**config.mk**
```make
export PLATFORM = asap7
export DESIGN_NAME = classic_seq_mul32_flat
export DESIGN_NICKNAME = d
export VERILOG_FILES = /design/src/rtl/classic_seq_mul32_if.sv /design/src/rtl/classic_seq_mul32.sv /design/src/flat_wrapper.sv
export SDC_FILE = /design/constraint.sdc
export NUM_CORES = 1
export LEC_CHECK = 0
export ABC_AREA = 0
export BUFFER_PORTS_ARGS = -buffer_cell BUFx2_ASAP7_75t_R
export CAP_MARGIN = 20
export CORE_ASPECT_RATIO = 1.1
export CORE_MARGIN = 1
export CORE_UTILIZATION = 25
export CORNER = BC
export CTS_CLUSTER_DIAMETER = 5
export DETAILED_ROUTE_END_ITERATION = 8
export SKIP_CTS_REPAIR_TIMING = 1
export SLEW_MARGIN = 25
export SYNTH_ARGS = -nofsm -noshare
export SYNTH_HDL_FRONTEND = slang
export SYNTH_SLANG_ARGS = --single-unit
```
**constraint.sdc**
```tcl
# times in ps, capacitances in fF
create_clock -name clk -period 3010 [get_ports clk]
set_input_delay 150.5 -clock clk [delete_from_list [all_inputs] [get_ports clk]]
set_output_delay 150.5 -clock clk [all_outputs]
set_load 5 [all_outputs]
```
**src/rtl/classic_seq_mul32_if.sv**
```systemverilog
// Operand/result handshake bundle for the sequential 32x32 multiplier.
// master = operand source + result consumer, slave = multiplier.
interface classic_seq_mul32_if #(
  parameter int WIDTH = 32
);
  logic               in_valid;
  logic               in_ready;
  logic [WIDTH-1:0]   a;
  logic [WIDTH-1:0]   b;
  logic               out_valid;
  logic               out_ready;
  logic [2*WIDTH-1:0] product;
  logic               busy;

  modport master (
    output in_valid, a, b, out_ready,
    input  in_ready, out_valid, product, busy
  );

  modport slave (
    input  in_valid, a, b, out_ready,
    output in_ready, out_valid, product, busy
  );
endinterface

```
**src/rtl/classic_seq_mul32.sv**
```systemverilog
// Sequential WIDTHxWIDTH unsigned multiplier: one 8x8 classic core,
// one byte pair per cycle, partials accumulated into a 2*WIDTH register.
module classic8 (
  input  logic [7:0]  x,
  input  logic [7:0]  y,
  output logic [15:0] p
);
  always_comb begin
    p = '0;
    for (int k = 0; k < 8; k++) begin
      if (y[k]) p = p + (16'(x) << k);
    end
  end
endmodule

module classic_seq_mul32 #(
  parameter int WIDTH = 32
) (
  input logic               clk,
  input logic               rst_n,
  classic_seq_mul32_if.slave bus
);
  localparam int NB = WIDTH / 8;
  localparam int IW = (NB > 1) ? $clog2(NB) : 1;
  localparam int PW = 2 * WIDTH;
  localparam logic [IW-1:0] LAST = IW'(NB - 1);

  localparam logic [1:0] IDLE = 2'd0;
  localparam logic [1:0] CALC = 2'd1;
  localparam logic [1:0] DONE = 2'd2;

  logic [1:0]       state;
  logic [WIDTH-1:0] a_r;
  logic [WIDTH-1:0] b_r;
  logic [PW-1:0]    acc;
  logic [PW-1:0]    prod_r;
  logic [IW-1:0]    i;
  logic [IW-1:0]    j;
  logic             ir;
  logic             ov;
  logic             bz;

  logic [7:0]    xa;
  logic [7:0]    xb;
  logic [15:0]   p16;
  logic [IW:0]   sh;
  logic [PW-1:0] part;
  logic [PW-1:0] sum;

  always_comb begin
    xa   = a_r[{i, 3'b000} +: 8];
    xb   = b_r[{j, 3'b000} +: 8];
    sh   = {1'b0, i} + {1'b0, j};
    part = PW'(p16) << {sh, 3'b000};
    sum  = acc + part;
  end

  classic8 u_core (
    .x (xa),
    .y (xb),
    .p (p16)
  );

  always_ff @(posedge clk or negedge rst_n) begin
    if (!rst_n) begin
      state  <= IDLE;
      a_r    <= '0;
      b_r    <= '0;
      acc    <= '0;
      prod_r <= '0;
      i      <= '0;
      j      <= '0;
      ir     <= 1'b1;
      ov     <= 1'b0;
      bz     <= 1'b0;
    end else begin
      unique case (state)
        IDLE: begin
          if (bus.in_valid && ir) begin
            a_r   <= bus.a;
            b_r   <= bus.b;
            acc   <= '0;
            i     <= '0;
            j     <= '0;
            ir    <= 1'b0;
            bz    <= 1'b1;
            state <= CALC;
          end
        end
        CALC: begin
          acc <= sum;
          if (i == LAST) begin
            i <= '0;
            // last byte pair: publish the completed sum directly
            if (j == LAST) begin
              j      <= '0;
              prod_r <= sum;
              ov     <= 1'b1;
              state  <= DONE;
            end else begin
              j <= j + 1'b1;
            end
          end else begin
            i <= i + 1'b1;
          end
        end
        DONE: begin
          if (bus.out_ready) begin
            ov    <= 1'b0;
            ir    <= 1'b1;
            bz    <= 1'b0;
            state <= IDLE;
          end
        end
        default: begin
          ov    <= 1'b0;
          ir    <= 1'b1;
          bz    <= 1'b0;
          state <= IDLE;
        end
      endcase
    end
  end

  assign bus.in_ready  = ir;
  assign bus.out_valid = ov;
  assign bus.product   = prod_r;
  assign bus.busy      = bz;
endmodule

```
**src/flat_wrapper.sv**
```systemverilog
// flat-port wrapper written by rule: the top's interface ports become plain ports
module classic_seq_mul32_flat 
#(
  parameter int WIDTH = 32
)
  (clk, rst_n, bus_in_valid, bus_a, bus_b, bus_out_ready, bus_in_ready, bus_out_valid, bus_product, bus_busy);
  classic_seq_mul32_if #(.WIDTH(WIDTH)) bus_i ();
  input logic clk;
  input logic rst_n;
  input wire logic [$bits(bus_i.in_valid)-1:0] bus_in_valid;
  input wire logic [$bits(bus_i.a)-1:0] bus_a;
  input wire logic [$bits(bus_i.b)-1:0] bus_b;
  input wire logic [$bits(bus_i.out_ready)-1:0] bus_out_ready;
  output wire logic [$bits(bus_i.in_ready)-1:0] bus_in_ready;
  output wire logic [$bits(bus_i.out_valid)-1:0] bus_out_valid;
  output wire logic [$bits(bus_i.product)-1:0] bus_product;
  output wire logic [$bits(bus_i.busy)-1:0] bus_busy;
  assign bus_i.in_valid = bus_in_valid;
  assign bus_i.a = bus_a;
  assign bus_i.b = bus_b;
  assign bus_i.out_ready = bus_out_ready;
  assign bus_in_ready = bus_i.in_ready;
  assign bus_out_valid = bus_i.out_valid;
  assign bus_product = bus_i.product;
  assign bus_busy = bus_i.busy;
  classic_seq_mul32 #(.WIDTH(WIDTH)) u_core (.clk(clk), .rst_n(rst_n), .bus(bus_i));
endmodule
```
==> results.tsv, run 1 <==
metric	value	unit
status	finished clean	
IO Count	135	
Area Overhead vs Synth	13.4	%
post-synthesis instance total	2183	
Slowest-stage cell, CP	DFFASRHQNx1	
grt total ovfl	0	
terminus of the critical flop-to-flop path	u_core.acc[60]	
Rows	129	
pin count of the biggest net entering global routing	103	
RD Place Congestion	0.604	
Antenna Nets Post-Route	0	
GR Util M2	16.7	%
register bit total from synthesis	201	
dominant synthesized flop cell	DFFASRHQNx1	
via count of the first global-routing pass	19500	
Iter 0 DRT Violations	601	
Clock Path Buffers	3	
FF-to-FF Start	u_core.i[0]	
n_diodes	0	
Startpoint Class	flip-flop	
Die Height	37.2	um
Worst-path clk slew	9	ps
Arr. time, crit path	1734	ps
Worst Setup Path Type	flip-flop to flip-flop	
Inst Count DP	2739	
core area	1110	um^2
peak per-stage delay on the critical path	90	ps
Hold Path Depth	1	
setup TNS	0	ps
Routed WL per cell	2.80	um
Min-Delay Path Class	flip-flop to flip-flop	
post-route cell area	319	um^2
Clock Skew	8.95	ps
crit end category	flip-flop	
total vias in the final route	22300	
Initial Util	25.3	%
DR vias/cell	7.93	
I/O Buffers	134	
most used cell, CP	FAx1	
DRT Pass-1 Iters	5	
HPWL Detailed	6030	um
Clock Tree Root	BUFx8	
Syn Std Cell Area	281	um^2
dpl ws	1343	ps
Hold Path Sink	u_core.bus.product[29]	
Fmax	595	MHz
Die Width	34.0	um
Avg Cell Area, Syn	0.129	um^2
cts bufs inserted	37	
Final #Nets	2564	
TritonCTS clock tree	done	
M3 Track Usage GR	15.3	%
flop-to-flop setup slack	1329	ps
distinct cell type count after synthesis	48	
Tmin final	1681	ps
Reg2Reg Depth	60	
Total Wirelength	7870	um
layout cell share with drive strength beyond 1	34.8	%
RSZ-0062 raised after global routing	false	
startpoint of the worst hold path	u_core.bus.product[29]	
Async SR Flop Fraction	100	%
first-pass GRT wire length	11600	um
final setup vio count	0	
crit-path max FO	25	
Ys Warns	1	
DRC Markers	0	
GRT Resource Usage Total	7.27	%
clock sinks	201	
setup ws final	1329	ps
M4 Use GR	1.92	%
GRT busiest layer	M2	
MaxCap Viol Count	0	
final hold vios	0	
Seq/Total Area, Yosys	27.1	%
htree depth	2	
Final Cycle Share	55.9	%
Cell Count, Final, Fillers Out	2809	
CP required	3063	ps
Die ar.	1260	um^2
worst slew pin tran	260	ps
Rel. slew slack	18.6	%
fin. max-slew vios	0	
DP Area	302	um^2
worst-skew pair later-pin latency	73	ps
[metrics by stage]
step,hold slack (ps),utilization [%]
finish,38.3,28.7
detailed placement,38.2,27.2
floorplan,36.9,-
CTS,38.4,28.6
global placement,38.2,27.2
global route,39.8,28.7
[registers in the layout, summed over array words and instances (netlist names)]
register / cells
u_core.a_r: 32
u_core.acc: 64
u_core.b_r: 32
u_core.bus.busy: 1
u_core.bus.in_ready: 1
u_core.bus.out_valid: 1
u_core.bus.product: 64
u_core.i: 2
u_core.j: 2
u_core.state: 2
[layout by cell type (no fill, tap or decap), types with 48 or more instances in the layout]
cell / instances
AND2x2: 200
AND3x1: 103
AO21x1: 234
AO32x1: 62
BUFx2: 135
DFFASRHQNx1: 201
INVx1: 198
NAND2x1: 110
NOR2x1: 135
OA211x2: 61
OA21x2: 89
OAI21x1: 48
OR3x1: 74
TIEHIx1: 201
XNOR2x2: 92
[metal layers]
layer	vias up	wire length, um
M2	12700	2920
M1	8006	-
M7	-	0
M6	0	1
M3	1394	4020
M5	2	172
M4	166	749
[worst max-delay path by stage]
stage	to	startpoint	slack (ps)
final	u_core.acc[60]	u_core.i[0]	1329
after global routing	u_core.acc[60]	u_core.i[0]	1265
after global placement	u_core.acc[60]	u_core.i[0]	1357
after CTS	u_core.acc[60]	u_core.i[0]	1337
after floorplan	u_core.acc[60]	u_core.i[0]	1567
after detailed placement	u_core.acc[60]	u_core.i[0]	1343
[kinds of logic after synthesis]
kind of cell	after synthesis	share of synthesized area, %
other cells	1	0.0156
flops	201	27.1
compound gates	696	29.8
xor+xnor	127	7.24
buf+inv	318	6.27
fa+ha+maj	81	4.79
simple gates	759	24.7
[Yosys cell counts (16+ instances only)]
cell type	n	share of area [%]
AO211x2	29	2.4
AO21x1	234	7.3
AO31x2	16	1.3
XNOR2x2	92	5.2
OR3x1	74	2.3
AO32x1	62	2.6
MAJx2	42	2.0
OAI22x1	28	1.5
NAND2x1	110	3.4
XOR2x2	35	2.0
AOI21x1	32	1.3
INVx1	198	3.1
BUFx2	103	2.7
AND3x1	103	3.2
AO221x1	24	1.2
OAI21x1	48	2.0
OR4x1	25	0.91
FAx1	39	2.8
AND2x2	200	6.2
NOR2x1	135	4.2
OA31x2	20	1.6
AND4x1	33	1.2
OA21x2	89	3.2
OA211x2	61	2.5
OR2x2	41	1.3
DFFASRHQNx1	201	27
[worst max-delay path, delay by kind of cell (launching register included)]
family	cells	cell delay (ps)
flip-flops	1	90
AND/OR/NAND/NOR	12	271
XOR/XNOR	3	80
buffers and inverters	11	221
AO/OA/AOI/OAI	19	454
adder cells (fa/ha/maj)	15	530
[cell type report]
cell class / count / area [um^2]
fillers: 5021 / 793
flip-flops and latches: 201 / 76.2
clock buffers: 49 / 13.6
clock inverters: 19 / 2.95
repair buffers: 150 / 11.5
multi-input cells: 1663 / 187
inverters: 203 / 8.97
tie cells: 201 / 8.79
well taps: 323 / 9.42
Power of run 1 is not shown: default switching activity piles up to over one toggle a cycle in this logic, so the estimate is an artifact.
==> run 2, diff against run 1 <==
ABC_AREA = 1   (was 0)
clock period = 1570 ps   (was 3010 ps; I/O delays follow)
==> run 2 against run 1 <==
Hold slack worse by 20 ps. First-iteration DRC count is 22% lower. Utilization is 0.48 points higher. Setup slack worse by 1100 ps. Sequential share of layout area is 1.2 points higher. Register-to-register slack worse by 1100 ps. Clock-buffer cell count is 2 higher. Synthesized cell count is 1.1% lower. Maximum frequency is 23% higher. Die area is 6.2% lower. Critical path depth is 1 lower. Cell area is 4.8% lower.
==> results.tsv, run 2 <==
metric	value	unit
simple-gate share of the synthesized area	26.3	%
XOR/XNOR share of the synthesized area	5.98	%
Final #Nets	2583	
Rows	125	
Hold Path Depth	2	
status	finished clean	
top post-synthesis cells by area	DFFASRHQNx1, NOR2x1, AOI21x1	
I/O Buffers	134	
Avg Cell Area, Syn	0.122	um^2
Clock Skew	7.56	ps
Die Width	32.9	um
CP required	1622	ps
fin. max-slew vios	0	
MaxCap Viol Count	0	
dominant synthesized flop cell	DFFASRHQNx1	
crit-path max FO	15	
Rel. slew slack	36.6	%
Worst Setup Path Type	flip-flop to flip-flop	
pin count of the biggest net entering global routing	85	
peak per-stage delay on the critical path	94	ps
Iter 0 DRT Violations	466	
Arr. time, crit path	1423	ps
Initial Util	25.2	%
Startpoint Class	flip-flop	
layout cell share with drive strength beyond 1	22.6	%
Worst-path clk slew	11	ps
Clock Path Buffers	3	
Slowest-stage cell, CP	DFFASRHQNx1	
post-synthesis instance total	2160	
cell taking the most area after synthesis	DFFASRHQNx1	
Min-Delay Path Class	input pin to flip-flop	
largest family of logic cells by synthesized area	compound AO/OA/AOI/OAI gates	
Area Overhead vs Synth	15.6	%
Clock Tree Root	BUFx8	
DRT Pass-1 Iters	3	
via count of the first global-routing pass	17300	
Reg2Reg Depth	59	
Seq/Total Area, Yosys	29.0	%
top-count cell post-synth	INVx1	
setup TNS	0	ps
commonest non-fill, non-tap cell in the layout	INVx1	
fraction of post-synthesis cell area in the top cell type by area	29.0	%
Hold Path Sink	u_core.a_r[23]	
Antenna Nets Post-Route	0	
Ys Warns	1	
compound-cell area share of the yosys netlist	26.5	%
Syn Std Cell Area	263	um^2
HPWL Detailed	5540	um
n_diodes	0	
Die ar.	1180	um^2
worst-skew pair later-pin latency	73	ps
Async SR Flop Fraction	100	%
most used cell, CP	FAx1	
clock sinks	201	
Routed WL per cell	2.44	um
cts bufs inserted	41	
Filler cells	4864	
Sequential cell area	76.2	um^2
FF-to-FF Start	u_core.i[1]	
register bit total from synthesis	201	
crit end category	flip-flop	
total vias in the final route	19200	
RD Place Congestion	0.597	
fraction of the mapped netlist area in adder cells	3.48	%
area of the multi-input gates	164	um^2
flop-to-flop setup slack	199	ps
htree depth	2	
Tmin final	1371	ps
final setup vio count	0	
worst slew pin tran	203	ps
IO Count	135	
DRC Markers	0	
most frequent cells after synthesis	INVx1, NOR2x1, AO21x1, DFFASRHQNx1, NAND2x1	
core area	1040	um^2
final hold vios	0	
Util after Layout	29.2	%
Fmax	729	MHz
terminus of the critical flop-to-flop path	u_core.acc[41]	
distinct cell type count after synthesis	49	
TritonCTS clock tree	done	
RSZ-0062 raised after global routing	false	
first-pass GRT wire length	10200	um
grt total ovfl	0	
Final Cycle Share	87.3	%
Die Height	36.0	um
startpoint of the worst hold path	bus_a[23]	
DR vias/cell	6.81	
Total Wirelength	6900	um
GRT Resource Usage Total	6.95	%
most frequent cells in the layout	INVx1, NOR2x1, AO21x1, DFFASRHQNx1, TIEHIx1	
[run 2: cell count changes in the layout (fill, tap and decap cells not counted), moves of 66 or more]
cell / before / now
INVx1: 198 / 329
AOI21x1: 32 / 173
AND2x2: 200 / 108
OR3x1: 74 / 4
NOR2x1: 135 / 310
XNOR2x2: 92 / 13
NAND2x1: 110 / 176
OAI21x1: 48 / 169
[run 2: cell families after synthesis]
| logic type | after synthesis |
|---|---|
| AOI/OAI and AO/OA | 642 |
| xor gates and xnor gates | 97 |
| adders and majority gates | 48 |
| buffers and inverters | 433 |
| DFF | 201 |
| other | 1 |
| and+or+nand+nor | 738 |
[run 2: worst max-delay path by stage]
stage / endpoint / slack, ps / startpoint
2_1_floorplan: u_core.acc[61] / 342 / u_core.i[1]
3_3_place_gp: u_core.acc[61] / 216 / u_core.i[1]
3_5_place_dp: u_core.acc[61] / 210 / u_core.i[1]
4_1_cts: u_core.acc[41] / 204 / u_core.i[1]
5_1_grt: u_core.bus.product[63] / 138 / u_core.i[1]
6_report: u_core.acc[41] / 199 / u_core.i[1]
[run 2: metal layers]
layer	vias to the layer above	share of wire, %	GRT usage (%)	wire [um]
M7	-	0	0	0
M6	0	0	0	0
M5	0	2.3	1.27	160
M4	111	9.4	1.94	645
M3	954	49	14.1	3380
M2	10900	39	16.5	2700
M1	7223	-	-	-
[run 2: critical path, delay by kind of cell (launching register included)]
family | cells | cell delay [ps]
adders and majority gates | 16 | 417
and+or+nand+nor | 16 | 316
AOI/OAI and AO/OA | 14 | 273
buffers and inverters | 12 | 210
DFF | 1 | 94
xor gates and xnor gates | 1 | 21
[run 2: metrics by stage]
step | hold WS, ps | setup WS (ps) | std cells | instance area (um^2)
5_1_grt | 14.8 | 138 | 2821 | 303
6_report | 17.9 | 199 | 2821 | 303
4_1_cts | 13.8 | 204 | 2820 | 303
3_3_place_gp | 38.3 | 216 | 2743 | 285
3_5_place_dp | 38.5 | 210 | 2745 | 285
2_1_floorplan | 36.9 | 342 | 2360 | 271
[run 2: area by class of cell]
type                            instances  share of cell area, %
Clock buffer                           51                   4.70
Inverter                              357                   5.36
Tie cell                              201                   2.90
Tap cell                              313                   3.01
Clock inverter                         24                   1.17
Sequential cell                       201                   25.1
Multi-Input combinational cell       1525                   53.9
Timing Repair Buffer                  149                   3.81
Power of run 2 is left out for the same reason.
